$ cat config.mk
export PLATFORM = asap7
export DESIGN_NAME = regfile_write_arbiter_flat
export DESIGN_NICKNAME = d
export VERILOG_FILES = /design/src/rtl/regfile_write_arbiter_pkg.sv /design/src/rtl/regfile_write_arbiter_if.sv /design/src/rtl/regfile_write_arbiter_rr_arbiter.sv /design/src/rtl/regfile_write_arbiter.sv /design/src/flat_wrapper.sv
export SDC_FILE = /design/constraint.sdc
export NUM_CORES = 1
export LEC_CHECK = 0
export BUFFER_PORTS_ARGS = -buffer_cell BUFx2_ASAP7_75t_R
export CORE_MARGIN = 1
export CORE_UTILIZATION = 44
export CORNER = BC
export DETAILED_ROUTE_END_ITERATION = 8
export PLACE_DENSITY = 0.75
export SETUP_SLACK_MARGIN = 5.0
export SLEW_MARGIN = 15
export SYNTH_ARGS = -nofsm -noshare
export SYNTH_HDL_FRONTEND = slang
export SYNTH_HIERARCHICAL = 1
export SYNTH_MINIMUM_KEEP_SIZE = 0
export SYNTH_SLANG_ARGS = --single-unit
$ cat constraint.sdc
# times in ps, capacitances in fF
create_clock -name i_clk -period 795 [get_ports i_clk]
set_clock_uncertainty 5 [all_clocks]
set_input_delay 119.25 -clock i_clk [delete_from_list [all_inputs] [get_ports i_clk]]
set_output_delay 119.25 -clock i_clk [all_outputs]
set_load 0.5 [all_outputs]
$ cat src/rtl/regfile_write_arbiter_pkg.sv
// -----------------------------------------------------------------------------
// rfarb_pkg
// Shared types, default widths and the round-robin pick helper used by the
// RegFile write-port arbiter.
//   rfarb_state_t : arbiter FSM state (IDLE, WRITE)
//   RFARB_ADDR_W  : default register address width
//   RFARB_DATA_W  : default register data width
//   rr_pick()     : one-hot winner among up to 8 requesters, searching from ptr
// -----------------------------------------------------------------------------
package rfarb_pkg;

    typedef enum logic [0:0] {
        IDLE  = 1'b0,
        WRITE = 1'b1
    } rfarb_state_t;

    localparam int RFARB_ADDR_W = 4;
    localparam int RFARB_DATA_W = 16;

    // First valid requester at or after ptr, wrapping n-1 -> 0.
    // Sized for the 8-requester maximum; callers use the low n bits.
    function automatic logic [7:0] rr_pick(input logic [7:0] valid,
                                           input logic [2:0] ptr,
                                           input int         n);
        logic [7:0] grant;
        logic       found;
        int         idx;
        logic [2:0] idx3;
        grant = '0;
        found = 1'b0;
        for (int k = 0; k < 8; k++) begin
            if (k < n && !found) begin
                idx  = (int'(ptr) + k) % n;
                idx3 = 3'(idx);
                if (valid[idx3]) begin
                    grant[idx3] = 1'b1;
                    found       = 1'b1;
                end
            end
        end
        return grant;
    endfunction

endpackage

$ cat src/rtl/regfile_write_arbiter_if.sv
// -----------------------------------------------------------------------------
// regfile_write_arbiter_if
// Requester handshake bundle plus the RegFile write-port side of the arbiter.
//   req_valid/req_addr/req_data : per-requester write requests (packed)
//   req_ready                   : one-hot accept from the arbiter
//   rf_we/rf_addr/rf_data       : RegFile write port
//   grant_id                    : requester owning the current write
//   r0_drop                     : pulse when an accepted r0 write is discarded
// Modports: master = requester/RegFile side, slave = arbiter.
// -----------------------------------------------------------------------------
interface regfile_write_arbiter_if #(
    parameter int NUM_REQ = 3,
    parameter int ADDR_W  = 4,
    parameter int DATA_W  = 16
);
    logic [NUM_REQ-1:0]          req_valid;
    logic [NUM_REQ*ADDR_W-1:0]   req_addr;
    logic [NUM_REQ*DATA_W-1:0]   req_data;
    logic [NUM_REQ-1:0]          req_ready;
    logic                        rf_we;
    logic [ADDR_W-1:0]           rf_addr;
    logic [DATA_W-1:0]           rf_data;
    logic [$clog2(NUM_REQ)-1:0]  grant_id;
    logic                        r0_drop;

    modport master (
        output req_valid, req_addr, req_data,
        input  req_ready, rf_we, rf_addr, rf_data, grant_id, r0_drop
    );

    modport slave (
        input  req_valid, req_addr, req_data,
        output req_ready, rf_we, rf_addr, rf_data, grant_id, r0_drop
    );
endinterface

$ cat src/rtl/regfile_write_arbiter_rr_arbiter.sv
// -----------------------------------------------------------------------------
// rr_arbiter
// Round-robin picker with its rotating priority pointer.
//   i_clk, i_rst_n : clock, async active-low reset (pointer -> 0)
//   i_valid        : per-requester request
//   i_advance      : a transfer happened; move pointer past the winner
//   o_grant        : one-hot winner (zero when nothing is valid)
//   o_winner       : index of the winner
// -----------------------------------------------------------------------------
module rr_arbiter
    import rfarb_pkg::*;
#(
    parameter  int NUM_REQ = 3,
    localparam int ID_W    = $clog2(NUM_REQ)
) (
    input  logic               i_clk,
    input  logic               i_rst_n,
    input  logic [NUM_REQ-1:0] i_valid,
    input  logic               i_advance,
    output logic [NUM_REQ-1:0] o_grant,
    output logic [ID_W-1:0]    o_winner
);

    logic [ID_W-1:0] r_ptr;
    logic [7:0]      w_pick;
    logic            w_unused_pick;

    assign w_pick        = rr_pick(8'(i_valid), 3'(r_ptr), NUM_REQ);
    assign o_grant       = w_pick[NUM_REQ-1:0];
    assign w_unused_pick = &{1'b0, w_pick};

    always_comb begin
        o_winner = '0;
        for (int i = 0; i < NUM_REQ; i++) begin
            if (o_grant[i]) o_winner = ID_W'(i);
        end
    end

    always_ff @(posedge i_clk or negedge i_rst_n) begin
        if (!i_rst_n) begin
            r_ptr <= '0;
        end else if (i_advance) begin
            r_ptr <= (o_winner == ID_W'(NUM_REQ - 1)) ? '0 : o_winner + 1'b1;
        end
    end

endmodule

$ cat src/rtl/regfile_write_arbiter.sv
// -----------------------------------------------------------------------------
// regfile_write_arbiter
// Shares the single RegFile write port among NUM_REQ requesters (ALU
// writeback, load return, debug poke). Round-robin accept in IDLE, then the
// registered write is held on the port for WR_CYCLES cycles.
//   i_clk       : rising-edge clock
//   i_rst_n     : async active-low reset; clears outputs, FSM and pointer
//   io_bus      : requester handshake + RegFile write port (slave modport)
//   o_grant_cnt : per-requester saturating grant counters, 16 bits each
//                 (present only when RFARB_STATS_EN is defined)
//
// state | meaning
// IDLE  | req_ready offered to the round-robin winner; waiting for a transfer
// WRITE | registered write on the port for WR_CYCLES cycles; req_ready = 0
// -----------------------------------------------------------------------------
module regfile_write_arbiter
    import rfarb_pkg::*;
#(
    parameter  int NUM_REQ    = 3,
    parameter  int ADDR_W     = RFARB_ADDR_W,
    parameter  int DATA_W     = RFARB_DATA_W,
    parameter  int WR_CYCLES  = 1,
    parameter  int PROTECT_R0 = 1,
    localparam int ID_W       = $clog2(NUM_REQ)
) (
    input  logic                      i_clk,
    input  logic                      i_rst_n,
    regfile_write_arbiter_if.slave    io_bus
`ifdef RFARB_STATS_EN
    ,
    output logic [NUM_REQ*16-1:0]     o_grant_cnt
`endif
);

    localparam logic [2:0] HOLD_INIT = 3'(WR_CYCLES - 1);

    rfarb_state_t        r_state, w_state_nxt;
    logic [2:0]          r_hold, w_hold_nxt;
    logic [NUM_REQ-1:0]  w_grant;
    logic [NUM_REQ-1:0]  w_ready;
    logic [ID_W-1:0]     w_winner;
    logic                w_transfer;
    logic [ADDR_W-1:0]   w_sel_addr;
    logic [DATA_W-1:0]   w_sel_data;
    logic                w_drop;

    logic                r_we;
    logic [ADDR_W-1:0]   r_addr;
    logic [DATA_W-1:0]   r_data;
    logic [ID_W-1:0]     r_gid;
    logic                r_r0_drop;

    rr_arbiter #(.NUM_REQ(NUM_REQ)) u_rr (
        .i_clk     (i_clk),
        .i_rst_n   (i_rst_n),
        .i_valid   (io_bus.req_valid),
        .i_advance (w_transfer),
        .o_grant   (w_grant),
        .o_winner  (w_winner)
    );

    // Ready is gated by reset so it drops the moment reset asserts,
    // not at the next edge.
    assign w_ready    = (r_state == IDLE && i_rst_n) ? w_grant : '0;
    assign w_transfer = |(w_ready & io_bus.req_valid);

    always_comb begin
        w_sel_addr = '0;
        w_sel_data = '0;
        for (int i = 0; i < NUM_REQ; i++) begin
            if (w_grant[i]) begin
                w_sel_addr = io_bus.req_addr[i*ADDR_W +: ADDR_W];
                w_sel_data = io_bus.req_data[i*DATA_W +: DATA_W];
            end
        end
    end

    assign w_drop = (PROTECT_R0 != 0) && (w_sel_addr == '0);

    always_ff @(posedge i_clk or negedge i_rst_n) begin
        if (!i_rst_n) begin
            r_state <= IDLE;
            r_hold  <= '0;
        end else begin
            r_state <= w_state_nxt;
            r_hold  <= w_hold_nxt;
        end
    end

    always_comb begin
        w_state_nxt = r_state;
        w_hold_nxt  = r_hold;
        case (r_state)
            IDLE: begin
                if (w_transfer) begin
                    w_state_nxt = WRITE;
                    w_hold_nxt  = HOLD_INIT;
                end
            end
            WRITE: begin
                if (r_hold == '0) w_state_nxt = IDLE;
                else              w_hold_nxt  = r_hold - 3'd1;
            end
            default: w_state_nxt = IDLE;
        endcase
    end

    // A dropped r0 write still walks through WRITE so timing is identical;
    // only the enable is suppressed.
    always_ff @(posedge i_clk or negedge i_rst_n) begin
        if (!i_rst_n) begin
            r_we      <= 1'b0;
            r_addr    <= '0;
            r_data    <= '0;
            r_gid     <= '0;
            r_r0_drop <= 1'b0;
        end else begin
            r_r0_drop <= 1'b0;
            if (w_transfer) begin
                r_we      <= !w_drop;
                r_addr    <= w_sel_addr;
                r_data    <= w_sel_data;
                r_gid     <= w_winner;
                r_r0_drop <= w_drop;
            end else if (r_state == WRITE && r_hold == '0) begin
                r_we <= 1'b0;
            end
        end
    end

    assign io_bus.req_ready = w_ready;
    assign io_bus.rf_we     = r_we;
    assign io_bus.rf_addr   = r_addr;
    assign io_bus.rf_data   = r_data;
    assign io_bus.grant_id  = r_gid;
    assign io_bus.r0_drop   = r_r0_drop;

`ifdef RFARB_STATS_EN
    logic [NUM_REQ-1:0][15:0] r_grant_cnt;

    always_ff @(posedge i_clk or negedge i_rst_n) begin
        if (!i_rst_n) begin
            r_grant_cnt <= '0;
        end else if (w_transfer) begin
            for (int i = 0; i < NUM_REQ; i++) begin
                if (w_grant[i] && r_grant_cnt[i] != 16'hFFFF)
                    r_grant_cnt[i] <= r_grant_cnt[i] + 16'd1;
            end
        end
    end

    assign o_grant_cnt = r_grant_cnt;
`endif

endmodule

$ cat src/flat_wrapper.sv
// flat-port wrapper written by rule: the top's interface ports become plain ports
module regfile_write_arbiter_flat import rfarb_pkg::*;
#(
    parameter  int NUM_REQ    = 3,
    parameter  int ADDR_W     = RFARB_ADDR_W,
    parameter  int DATA_W     = RFARB_DATA_W,
    parameter  int WR_CYCLES  = 1,
    parameter  int PROTECT_R0 = 1,
    localparam int ID_W       = $clog2(NUM_REQ)
)
  (i_clk, i_rst_n, io_bus_req_valid, io_bus_req_addr, io_bus_req_data, io_bus_req_ready, io_bus_rf_we, io_bus_rf_addr, io_bus_rf_data, io_bus_grant_id, io_bus_r0_drop);
  regfile_write_arbiter_if #(.NUM_REQ(NUM_REQ), .ADDR_W(ADDR_W), .DATA_W(DATA_W)) io_bus_i ();
  input  logic i_clk;
  input  logic i_rst_n;
  input wire logic [$bits(io_bus_i.req_valid)-1:0] io_bus_req_valid;
  input wire logic [$bits(io_bus_i.req_addr)-1:0] io_bus_req_addr;
  input wire logic [$bits(io_bus_i.req_data)-1:0] io_bus_req_data;
  output wire logic [$bits(io_bus_i.req_ready)-1:0] io_bus_req_ready;
  output wire logic [$bits(io_bus_i.rf_we)-1:0] io_bus_rf_we;
  output wire logic [$bits(io_bus_i.rf_addr)-1:0] io_bus_rf_addr;
  output wire logic [$bits(io_bus_i.rf_data)-1:0] io_bus_rf_data;
  output wire logic [$bits(io_bus_i.grant_id)-1:0] io_bus_grant_id;
  output wire logic [$bits(io_bus_i.r0_drop)-1:0] io_bus_r0_drop;
  assign io_bus_i.req_valid = io_bus_req_valid;
  assign io_bus_i.req_addr = io_bus_req_addr;
  assign io_bus_i.req_data = io_bus_req_data;
  assign io_bus_req_ready = io_bus_i.req_ready;
  assign io_bus_rf_we = io_bus_i.rf_we;
  assign io_bus_rf_addr = io_bus_i.rf_addr;
  assign io_bus_rf_data = io_bus_i.rf_data;
  assign io_bus_grant_id = io_bus_i.grant_id;
  assign io_bus_r0_drop = io_bus_i.r0_drop;
  regfile_write_arbiter #(.NUM_REQ(NUM_REQ), .ADDR_W(ADDR_W), .DATA_W(DATA_W), .WR_CYCLES(WR_CYCLES), .PROTECT_R0(PROTECT_R0)) u_core (.i_clk(i_clk), .i_rst_n(i_rst_n), .io_bus(io_bus_i));
endmodule
Word-level counts from Yosys, hierarchy flattened
Index checks and enable logic that the tools add are counted.

Logic and storage cells: 78. Output and inout bits: 27. Bits of input ports: 65. Flip-flop bits (word level): 30.

Bitwise gates (word level): 4. Reduce and logical (&&, ||, !) cells: 11. Order comparisons: 6. $add $sub $neg: 4. Div/mod/pow operators: 3. Mux-type cells: 39. Equality and inequality tests: 3.

Operators with widths (count): 32-bit by 3-bit remainder unit with 32-bit output (second input constant) (2); 16-bit 2-to-1 mux (3); 3-bit by 3-bit remainder unit with 32-bit output (second input constant) (1); 3-bit 2-to-1 mux (8); 1-bit 2-to-1 mux (15); 3-bit by 4-bit less-than comparator with 1-bit output (second input constant) (3); 4-bit 2-to-1 mux (3); 1-bit binary-select mux with 3-bit select (3); 1-bit demux with 3-bit select (3); 3-bit by 1-bit >= comparator with 1-bit output (second input constant) (3); 3-bit OR (2); 3-bit one-hot mux with 2 select lines (1); 1-bit logical AND (5); 4-bit logical NOT (1); 2-bit 2-to-1 mux (2); 2-bit != test (second input constant) (2); 2-bit by 1-bit adder with 3-bit output (second input constant) (1); 2-bit by 2-bit adder with 3-bit output (second input constant) (1); 3-bit bitwise AND (1); 3-bit logical NOT (1); 3-bit OR reduction (1); 3-bit by 1-bit subtractor with 3-bit output (second input constant) (1); 2-bit by 1-bit adder with 2-bit output (second input constant) (1); 2-bit == test (second input constant) (1); other kinds (5) (5).

Logic depth before layout (Yosys ltp)
Gate-level depths: netlist of run 1.

Depth after elaboration: 18. Depth in mapped cells: 11. Depth with buffers taken out: 10.

Hierarchy
The synthesis of run 1 kept the hierarchy.

By module, submodules not included: regfile_write_arbiter (instances 1, seq. area each 10.614 um^2, area each 27.571 um^2, cells an instance 216); rr_arbiter (instances 1, seq. area each 0.758 um^2, area each 3.047 um^2, cells an instance 27).

Least setup slack after synthesis of run 1
OpenSTA, ideal clock, no wires.

Path type: input to output. From: in io_bus_req_valid[0]. To: out io_bus_req_ready[2]. Cell stages on the path: 7. Buffers on the path: 2. Setup slack: 435.6 ps. Data required time: 670.8 ps. Arrival time: 235.2 ps. Cells stage by stage: INVx1 > AO21x1 > AO22x1 > AND2x2 > BUFx2 > BUFx2 > AND3x1.

Longest elaborated chain between the ends: 10. Elaborated cells on any way between the ends: 17. Classes of those cells: mux (15); bitwise (2).

RTL lines: start: declaration (RTL line flat_wrapper.sv:15) `input wire logic [$bits(io_bus_i.req_valid)-1:0] io_bus_req_valid;`; 1-bit binary-select mux with 3-bit select (RTL line regfile_write_arbiter_pkg.sv:35) `if (valid[idx3]) begin`; 1-bit 2-to-1 mux (not written as such) (RTL line regfile_write_arbiter_pkg.sv:35); 3-bit 2-to-1 mux (RTL line regfile_write_arbiter_pkg.sv:35); 3-bit OR (no source line); 3-bit 2-to-1 mux (RTL line regfile_write_arbiter_pkg.sv:35); 3-bit 2-to-1 mux (RTL line regfile_write_arbiter_pkg.sv:32) `if (k < n && !found) begin`; 3-bit OR (no source line); 3-bit 2-to-1 mux (RTL line regfile_write_arbiter_pkg.sv:35); 3-bit 2-to-1 mux (*) (RTL line regfile_write_arbiter_pkg.sv:32); named net u_core.w_grant[2] (RTL line regfile_write_arbiter.sv:39) `logic [NUM_REQ-1:0] w_grant;`; 3-bit 2-to-1 mux (*) (RTL line regfile_write_arbiter.sv:64) `assign w_ready = (r_state == IDLE && i_rst_n) ? w_grant : '0;`; end: declaration (RTL line flat_wrapper.sv:18) `output wire logic [$bits(io_bus_i.req_ready)-1:0] io_bus_req_ready;`.

The timed path passes the listed nets; every way through them passes the cells marked *. The select of a mux whose other input is x is not followed.

Worst setup path after layout of run 1
From: in io_bus_req_valid[0]. To: reg u_core.u_rr.r_ptr[0].

Elaborated cells on any way between the ends: 24. Classes of those cells: add/sub (1); eq/ne (1); mux (18); bitwise (3); reduce/logical (1).

RTL lines: 1-bit binary-select mux with 3-bit select (RTL line regfile_write_arbiter_pkg.sv:35); 1-bit 2-to-1 mux (not written as such) (RTL line regfile_write_arbiter_pkg.sv:35); 3-bit 2-to-1 mux (RTL line regfile_write_arbiter_pkg.sv:35); 3-bit OR (no source line); 3-bit 2-to-1 mux (RTL line regfile_write_arbiter_pkg.sv:35); 3-bit 2-to-1 mux (RTL line regfile_write_arbiter_pkg.sv:32); 3-bit OR (no source line); 3-bit 2-to-1 mux (RTL line regfile_write_arbiter_pkg.sv:35); 3-bit 2-to-1 mux (*) (RTL line regfile_write_arbiter_pkg.sv:32); named net u_core.w_grant[2] (RTL line regfile_write_arbiter.sv:39); 2-bit 2-to-1 mux / 3-bit 2-to-1 mux (equally long branches) (RTL line regfile_write_arbiter_rr_arbiter.sv:35, regfile_write_arbiter.sv:64); 2-bit by 1-bit adder with 2-bit output, or another cell as far along (RTL line regfile_write_arbiter_rr_arbiter.sv:43) `r_ptr <= (o_winner == ID_W'(NUM_REQ - 1)) ? '0 : o_winner + 1'b1;`; 2-bit 2-to-1 mux / 3-bit OR reduction (equally long branches) (RTL line regfile_write_arbiter_rr_arbiter.sv:43, regfile_write_arbiter.sv:65); end signal: assignment (RTL line regfile_write_arbiter_rr_arbiter.sv:43); end: declaration (RTL line regfile_write_arbiter_rr_arbiter.sv:24) `logic [ID_W-1:0] r_ptr;`.

Marked as above. A chain may end at the register's enable or synchronous reset.

==> flow_summary.toml, run 1 <==
[run]
cap_violations = 0

[worst_setup_path]
cp-start-kind = "primary input"
path_class = "primary input to flip-flop"
cp-end-kind = "flip-flop"
cp.arrival_ps = 457
crit_required_ps = 823
crit_fanout = 40

[synth]
synthCells = 243
syn_area_sq_um = 30.6
synth_area_per_cell_sq_um = 0.126
synthArstFlopShare = 1.00
synth-seq-cells = 30
synth_seq_area_share = 0.371
yosys.cell_types.count = 27
synth_flop_cell = "DFFASRHQNx1"
ys_warn_count = 34

[pwr]
p_leak_nw = 20.7
vdd_drop_max_mv = 1.51
powerDensity_nw_per_um2 = 7920

[routing]
drt-total-wl_um = 645
wl_m2_um = 224
dr.pass1.iters = 4
wl_m3_um = 301
ant_nets = 0
via_per_inst = 6.03
avgRoutedWirePerCell_um = 1.56
first_iter_violations = 75
num_vias = 2498
drc_errors = 0
routed-wl-m4_um = 56

[place]
placedCellCount = 407
post-dp-hpwl_um = 510
placed_area_sq_um = 39.1
post-place-ws_ps = 326
gp_congestion = 0.549
port_buffers = 91

[sta]
finalCritPeriodShare = 0.540
setup_violations = 0
maxSlewHeadroom = 0.620
setup_slack_ps = 366
fmax_mhz = 2330
rsz0062_at_grt = "false"
timing.setup.tns_ps = 0
hold_viol_final = 0
post-route-min-period_ps = 429
slew_viol_final = 0
tightestPinTransition_ps = 122
holdWs_ps = 33.9

[cells_and_area]
antenna_cells = 0
num-nets-final = 419
fin_cells = 414
nFillCells = 407
final_layout_size_suffix_gt1_frac = 0.444
mostFrequentLayoutCells = "BUFx2 (96), NAND2x1 (51), INVx1 (34)"
areaGrowthSynthToFinish_pct = 30.3
finalInstanceArea_sq_um = 39.9
final_common_cell = "BUFx2"

[hold_path]
min_path_type = "flip-flop to flip-flop"

[clock_tree]
post-cts-setup-buffer-count = 0
clock_latency_ps = 36
tritoncts = "built"
htreeDepth = 2
cts_sinks = 30
hold_buffers = 0
cts.clk_slew.worst_paths_ps = 20
cts_buffers = 5
cts_buffer_depth = 2
cts_resized = 0
clockRootBuffer = "BUFx2"

[floorplanning]
core_sq_um = 66.9
pin_count = 92
num_rows = 30
die_x_um = 10.3
fp.dieH_um = 10.3
dieArea_sq_um = 107
initial_core_util = 0.458

[grt]
grt-ovfl-total = 0
grt.total_usage = 0.0768
grt_pass1_wl_um = 1080
grt_pass1_vias = 2527
grt_max_degree = 41

[outcome]
status = "finished, final reports clean"
## worst max-delay path, stage by stage
cell     delay [ps]
BUFx2            15
INVx1            10
AO21x1           16
AO22x1           17
AND2x2           49
AO222x2          52
NAND3x2          50
INVx3            39
OA211x2          42
AO21x1           17
AO221x2          23
## sequential cells by signal, indices dropped and copies added, names as in the netlist
| register | flops |
|---|---|
| u_core/io_bus.rf_we | 1 |
| u_core/io_bus.r0_drop | 1 |
| u_core/u_rr/r_ptr | 2 |
| u_core/io_bus.rf_addr | 4 |
| u_core/io_bus.rf_data | 16 |
| u_core/r_state | 1 |
| u_core/io_bus.grant_id | 2 |
| u_core/r_hold | 3 |
## area by class of cell
| cell class | instances | area (sq um) | area share |
|---|---|---|---|
| well taps | 60 | 1.75 | 0.0438 |
| clock buffers | 7 | 0.831 | 0.0208 |
| multi-input cells | 159 | 16.3 | 0.408 |
| inverters | 35 | 1.56 | 0.0391 |
| flip-flops and latches | 30 | 11.4 | 0.285 |
| repair buffers | 93 | 6.81 | 0.171 |
| tie cells | 30 | 1.31 | 0.0329 |
## cell usage after synthesis (3+ instances only)
| master | instances | area [sq um] |
|---|---|---|
| DFFASRHQNx1 | 30 | 11.4 |
| AOI21x1 | 16 | 1.87 |
| AO21x1 | 17 | 1.49 |
| OA21x2 | 18 | 1.84 |
| AND2x2 | 9 | 0.787 |
| AND3x1 | 8 | 0.700 |
| NAND2x1 | 51 | 4.46 |
| OR2x2 | 4 | 0.350 |
| OA211x2 | 19 | 2.22 |
| BUFx2 | 15 | 1.09 |
| AO22x1 | 3 | 0.394 |
| INVx1 | 34 | 1.49 |
## per-layer routing
layer	up-vias	global-route usage	part of all wire
M6	0	0	0
M2	1294	0.153	0.35
M3	152	0.149	0.47
M4	62	0.0281	0.087
M1	990	-	-
M5	0	0.0491	0.098
M7	-	0	0
## stage by stage
| stage | util | power (mW) |
|---|---|---|
| 2_1_floorplan | - | 0.232 |
| 3_3_place_gp | 0.584 | 0.272 |
| 3_5_place_dp | 0.584 | 0.274 |
| 4_1_cts | 0.596 | 0.318 |
| 5_1_grt | 0.596 | 0.329 |
| 6_report | 0.596 | 0.316 |
## cell families (layout without fill, tap and decap cells)
family / count (synthesis) / after routing / share of synthesized area
compound gates: 82 / 82 / 0.302
simple gates: 77 / 77 / 0.229
buf+inv: 52 / 135 / 0.0943
flops: 30 / 30 / 0.371
other cells: 2 / 30 / 0.00286
## path summary, 6_finish.rpt
path	startpoint	end	slack, ps	cells after the start
max	io_bus_req_valid[0]	u_core/u_rr/r_ptr[0]	366	11
min	u_core/io_bus.rf_data[7]	u_core/io_bus.rf_data[7]	34	1
max reg2reg	u_core/u_rr/r_ptr[0]	u_core/u_rr/r_ptr[0]	398	10
min reg2reg	u_core/io_bus.rf_data[7]	u_core/io_bus.rf_data[7]	34	1
max in group asynchronous	i_rst_n	u_core/io_bus.rf_data[2]	665	1
min in group asynchronous	i_rst_n	u_core/io_bus.rf_data[1]	93	1
## power breakdown
| part | switching (mW) | total, mW | internal (mW) |
|---|---|---|---|
| combinational | 0.0753 | 0.159 | 0.0837 |
| sequential | 0.0212 | 0.112 | 0.0910 |
| clock | 0.0192 | 0.0446 | 0.0253 |
| total | 0.116 | 0.316 | 0.200 |
(Power assumes the default switching activity.)
==> run 2: changes to the inputs <==
clock period = 450 ps   (was 795 ps; I/O delays follow)
==> run 2 against run 1 <==
Effect of this change:
- global-route usage barely moved
- clock-buffer cell count fell by 1
- worst setup slack got worse by 260 ps
- sequential share of layout area barely moved
- highest routed layer unchanged
- clock power rose by 41%
==> flow_summary.toml, run 2 (synthesis gave the netlist of run 1 again) <==
[outcome]
status = "finished, final reports clean"

[routing]
drc_errors = 0
dr.pass1.iters = 4
ant_nets = 0
drt-total-wl_um = 645
via_per_inst = 5.96
num_vias = 2479
avgRoutedWirePerCell_um = 1.55
first_iter_violations = 67

[grt]
grt_pass1_vias = 2573
grt_pass1_wl_um = 1080
grt-ovfl-total = 0
grt.total_usage = 0.0771
grt_max_degree = 40

[cells_and_area]
mostFrequentLayoutCells = "BUFx2 (96), NAND2x1 (51), INVx1 (34)"
antenna_cells = 0
largest_register_ffs = 16
final_common_cell = "BUFx2"
areaGrowthSynthToFinish_pct = 30.1
final_layout_size_suffix_gt1_frac = 0.447
num-nets-final = 420

[floorplanning]
die_x_um = 10.3
initial_core_util = 0.458
num_rows = 30
fp.dieH_um = 10.3
pin_count = 92
dieArea_sq_um = 107
core_sq_um = 66.9

[pwr]
vdd_drop_max_mv = 2.63
p_total_mw = 0.544
power.internal_mw = 0.336
power_frac_seq = 0.365
netSwitchingPower_mw = 0.207
power_frac_comb = 0.519
p_leak_nw = 20.6
switching_share = 0.381
powerDensity_nw_per_um2 = 13600
p_clk_frac = 0.116

[sta]
maxSlewHeadroom = 0.625
slew_viol_final = 0
post-route-min-period_ps = 347
rsz0062_at_grt = "false"
tightestPinTransition_ps = 120
setup_slack_ps = 103
hold_viol_final = 0
finalCritPeriodShare = 0.771
timing.setup.tns_ps = 0
setup_violations = 0
fmax_mhz = 2880

[worst_setup_path]
path_class = "flip-flop to flip-flop"
cp-start-kind = "flip-flop"
cp-end-kind = "flip-flop"
cp.arrival_ps = 378
crit_required_ps = 481
crit_fanout = 29

[run]
cap_violations = 0

[clock_tree]
clockRootBuffer = "BUFx2"
clock_latency_ps = 37
hold_buffers = 0
post-cts-setup-buffer-count = 0
cts.clk_slew.worst_paths_ps = 22
cts_buffer_depth = 2
htreeDepth = 2
cts_resized = 0
tritoncts = "built"
cts_buffers = 5
cts_sinks = 30

[hold_path]
min_path_type = "flip-flop to flip-flop"

[place]
gp_congestion = 0.532
port_buffers = 91
post-place-ws_ps = 89.0
post-dp-hpwl_um = 515
## run 2: cell count changes in the layout (fill, tap and decap cells not counted)
cell	previous run	this run
BUFx12	2	0
BUFx3	2	3
BUFx8	0	1
INVx3	1	3
## run 2: metrics by stage
step	cell area, sq um	cells	utilization	hold slack, ps
global route	39.8	416	0.595	35.3
detailed placement	39.2	408	0.585	34.3
CTS	39.8	416	0.595	34.5
global placement	39.2	408	0.585	34.2
floorplan	31.8	271	-	33.0
finish	39.8	416	0.595	34.0
## run 2: cell type report
| cell class | count | area (sq um) |
|---|---|---|
| fillers | 411 | 27.1 |
| multi-input cells | 159 | 16.3 |
| flip-flops and latches | 30 | 11.4 |
| repair buffers | 94 | 6.90 |
| well taps | 60 | 1.75 |
| inverters | 35 | 1.56 |
| tie cells | 30 | 1.31 |
| clock buffers | 6 | 0.539 |
| clock inverters | 2 | 0.146 |
## run 2: critical path, cell delays in order, from the launching register on
cell	delay, ps
DFFASRHQNx1	58
INVx1	18
AO21x1	19
AO22x1	18
AND2x2	15
AO222x2	33
NAND3x2	47
INVx3	40
OA211x2	42
AO21x1	16
AO221x2	23
## run 2: routing by layer
layer	vias up	wire [um]	GRT usage
M7	-	0	0
M6	0	0	0
M5	0	59	0.0452
M4	65	60	0.0311
M3	163	305	0.153
M2	1258	221	0.149
M1	993	-	-
## run 2: worst paths after layout
kind / startpoint / end / slack [ps] / depth (start not counted)
max in group asynchronous: i_rst_n / u_core/io_bus.r0_drop / 372 / 1
min reg2reg: u_core/io_bus.rf_data[5] / u_core/io_bus.rf_data[5] / 34 / 1
min in group asynchronous: i_rst_n / u_core/io_bus.rf_data[1] / 39 / 1
min: u_core/io_bus.rf_data[5] / u_core/io_bus.rf_data[5] / 34 / 1
max: u_core/u_rr/r_ptr[0] / u_core/u_rr/r_ptr[0] / 103 / 10
max reg2reg: u_core/u_rr/r_ptr[0] / u_core/u_rr/r_ptr[0] / 103 / 10
## run 2: power by group through the flow
stage	combinational [mW]	sequential [mW]	clock [mW]
6_report	0.282	0.198	0.0630
5_1_grt	0.298	0.202	0.0667
4_1_cts	0.285	0.199	0.0643
3_5_place_dp	0.284	0.202	0
3_3_place_gp	0.281	0.201	0
2_1_floorplan	0.216	0.194	0
==> run 3: changes to the inputs <==
clock period = 348 ps   (was 450 ps; I/O delays follow)
==> run 3 against run 2 <==
Effect of this change:
- combinational power increased by 29%
- die area unchanged
- register-to-register slack got worse by 56 ps
- power is 29% higher
- first-iteration DRC count shrank 43%
- sequential share of layout area shrank 0.18 points
- sequential power increased by 29%
- cell count up 0.72%
- sequential cell count stayed put
- hold slack got worse by 22 ps
- global-route usage down 0.29 points
- clock power grew 30%
- critical path type is now flip-flop to output port
- highest routed layer unchanged
==> flow_summary.toml, run 3 (synthesis gave the netlist of run 1 again) <==
[grt]
grt_max_degree = 40
grt_pass1_wl_um = 1040
grt.total_usage = 0.0742
grt_pass1_vias = 2475
grt-ovfl-total = 0

[routing]
via_per_inst = 6.04
drc_errors = 0
ant_nets = 0
drt-total-wl_um = 638
dr.pass1.iters = 3
avgRoutedWirePerCell_um = 1.52
num_vias = 2532
first_iter_violations = 38

[floorplanning]
die_x_um = 10.3
dieArea_sq_um = 107
fp.dieH_um = 10.3
initial_core_util = 0.458
pin_count = 92
num_rows = 30
core_sq_um = 66.9

[sta]
timing.setup.tns_ps = 0
tightestPinTransition_ps = 92.1
finalCritPeriodShare = 0.911
maxSlewHeadroom = 0.712
slew_viol_final = 0
holdWs_ps = 12.4
setup_violations = 0
fmax_mhz = 3150
post-route-min-period_ps = 317
hold_viol_final = 0
rsz0062_at_grt = "false"

[pwr]
p_total_mw = 0.702
powerDensity_nw_per_um2 = 17500
vdd_drop_max_mv = 3.54
p_leak_nw = 20.8

[clock_tree]
cts_resized = 0
tritoncts = "built"
clock_latency_ps = 37
cts_sinks = 30
cts_buffers = 5
clockRootBuffer = "BUFx2"
hold_buffers = 0
cts_buffer_depth = 2
post-cts-setup-buffer-count = 0
htreeDepth = 2
cts.clk_slew.worst_paths_ps = 23

[cells_and_area]
final_layout_size_suffix_gt1_frac = 0.451
areaGrowthSynthToFinish_pct = 31.0
final_common_cell = "BUFx2"
largest_register_ffs = 16
mostFrequentLayoutCells = "BUFx2 (97), NAND2x1 (51), INVx1 (34)"
num-nets-final = 423
antenna_cells = 0
finalInstanceArea_sq_um = 40.1
fin_cells = 419

[run]
cap_violations = 0

[worst_setup_path]
r2r-start = "u_core/u_rr/r_ptr[0]"
cp.arrival_ps = 260
cp-start-kind = "flip-flop"
crit_required_ps = 291
crit_start = "u_core/u_rr/r_ptr[0]"
path_class = "flip-flop to output port"
cp-end-kind = "output port"
crit_fanout = 31

[place]
placed_area_sq_um = 39.3
port_buffers = 91
gp_congestion = 0.522
post-dp-hpwl_um = 511
placedCellCount = 410

[hold_path]
min_path_type = "primary input to async pin"

[outcome]
status = "finished, final reports clean"
run 3: final timing paths:
check / to / slack (ps) / cells after the start
setup / recovery: io_bus_req_ready[2] / 31 / 7
hold / removal: u_core/io_bus.rf_data[1] / 12 / 2
hold reg to reg: u_core/io_bus.rf_data[11] / 34 / 1
max in group asynchronous: u_core/io_bus.r0_drop / 269 / 3
min in group i_clk: u_core/io_bus.r0_drop / 30 / 3
setup reg to reg: u_core/io_bus.rf_we / 47 / 9
run 3: through the flow:
stage                     setup WS, ps   util
after global routing              23.4  0.599
final                             30.9  0.599
after global placement            54.2  0.588
after CTS                         39.8  0.598
after detailed placement          50.9  0.588
after floorplan                   77.0      -
run 3: layout make-up:
| type | instances | area, sq um |
|---|---|---|
| clock buffers | 6 | 0.539 |
| clock inverters | 2 | 0.146 |
| fillers | 404 | 26.8 |
| inverters | 35 | 1.56 |
| multi-input cells | 159 | 16.3 |
| flip-flops and latches | 30 | 11.4 |
| well taps | 60 | 1.75 |
| tie cells | 30 | 1.31 |
| repair buffers | 97 | 7.14 |
run 3: where the power goes:
| group | internal, mW | switching [mW] | total [mW] |
|---|---|---|---|
| Clock | 0.0352 | 0.0466 | 0.0818 |
| Combinational | 0.192 | 0.173 | 0.364 |
| Sequential | 0.208 | 0.0477 | 0.256 |
run 3: layer usage:
metal | routed length, um | share of wire | GRT usage | vias to the layer above
M3 | 302 | 0.47 | 0.143 | 149
M6 | 0 | 0 | 0 | 0
M1 | - | - | - | 999
M4 | 50 | 0.078 | 0.0254 | 65
M2 | 220 | 0.34 | 0.144 | 1319
M7 | 0 | 0 | 0 | -
M5 | 65 | 0.10 | 0.0537 | 0
run 3: worst max-delay path: stages (launching register included):
cell	delay [ps]
DFFASRHQNx1	57
INVx1	21
AO21x1	15
AO22x1	16
AND2x2	25
BUFx3	36
AND3x1	25
BUFx2	13
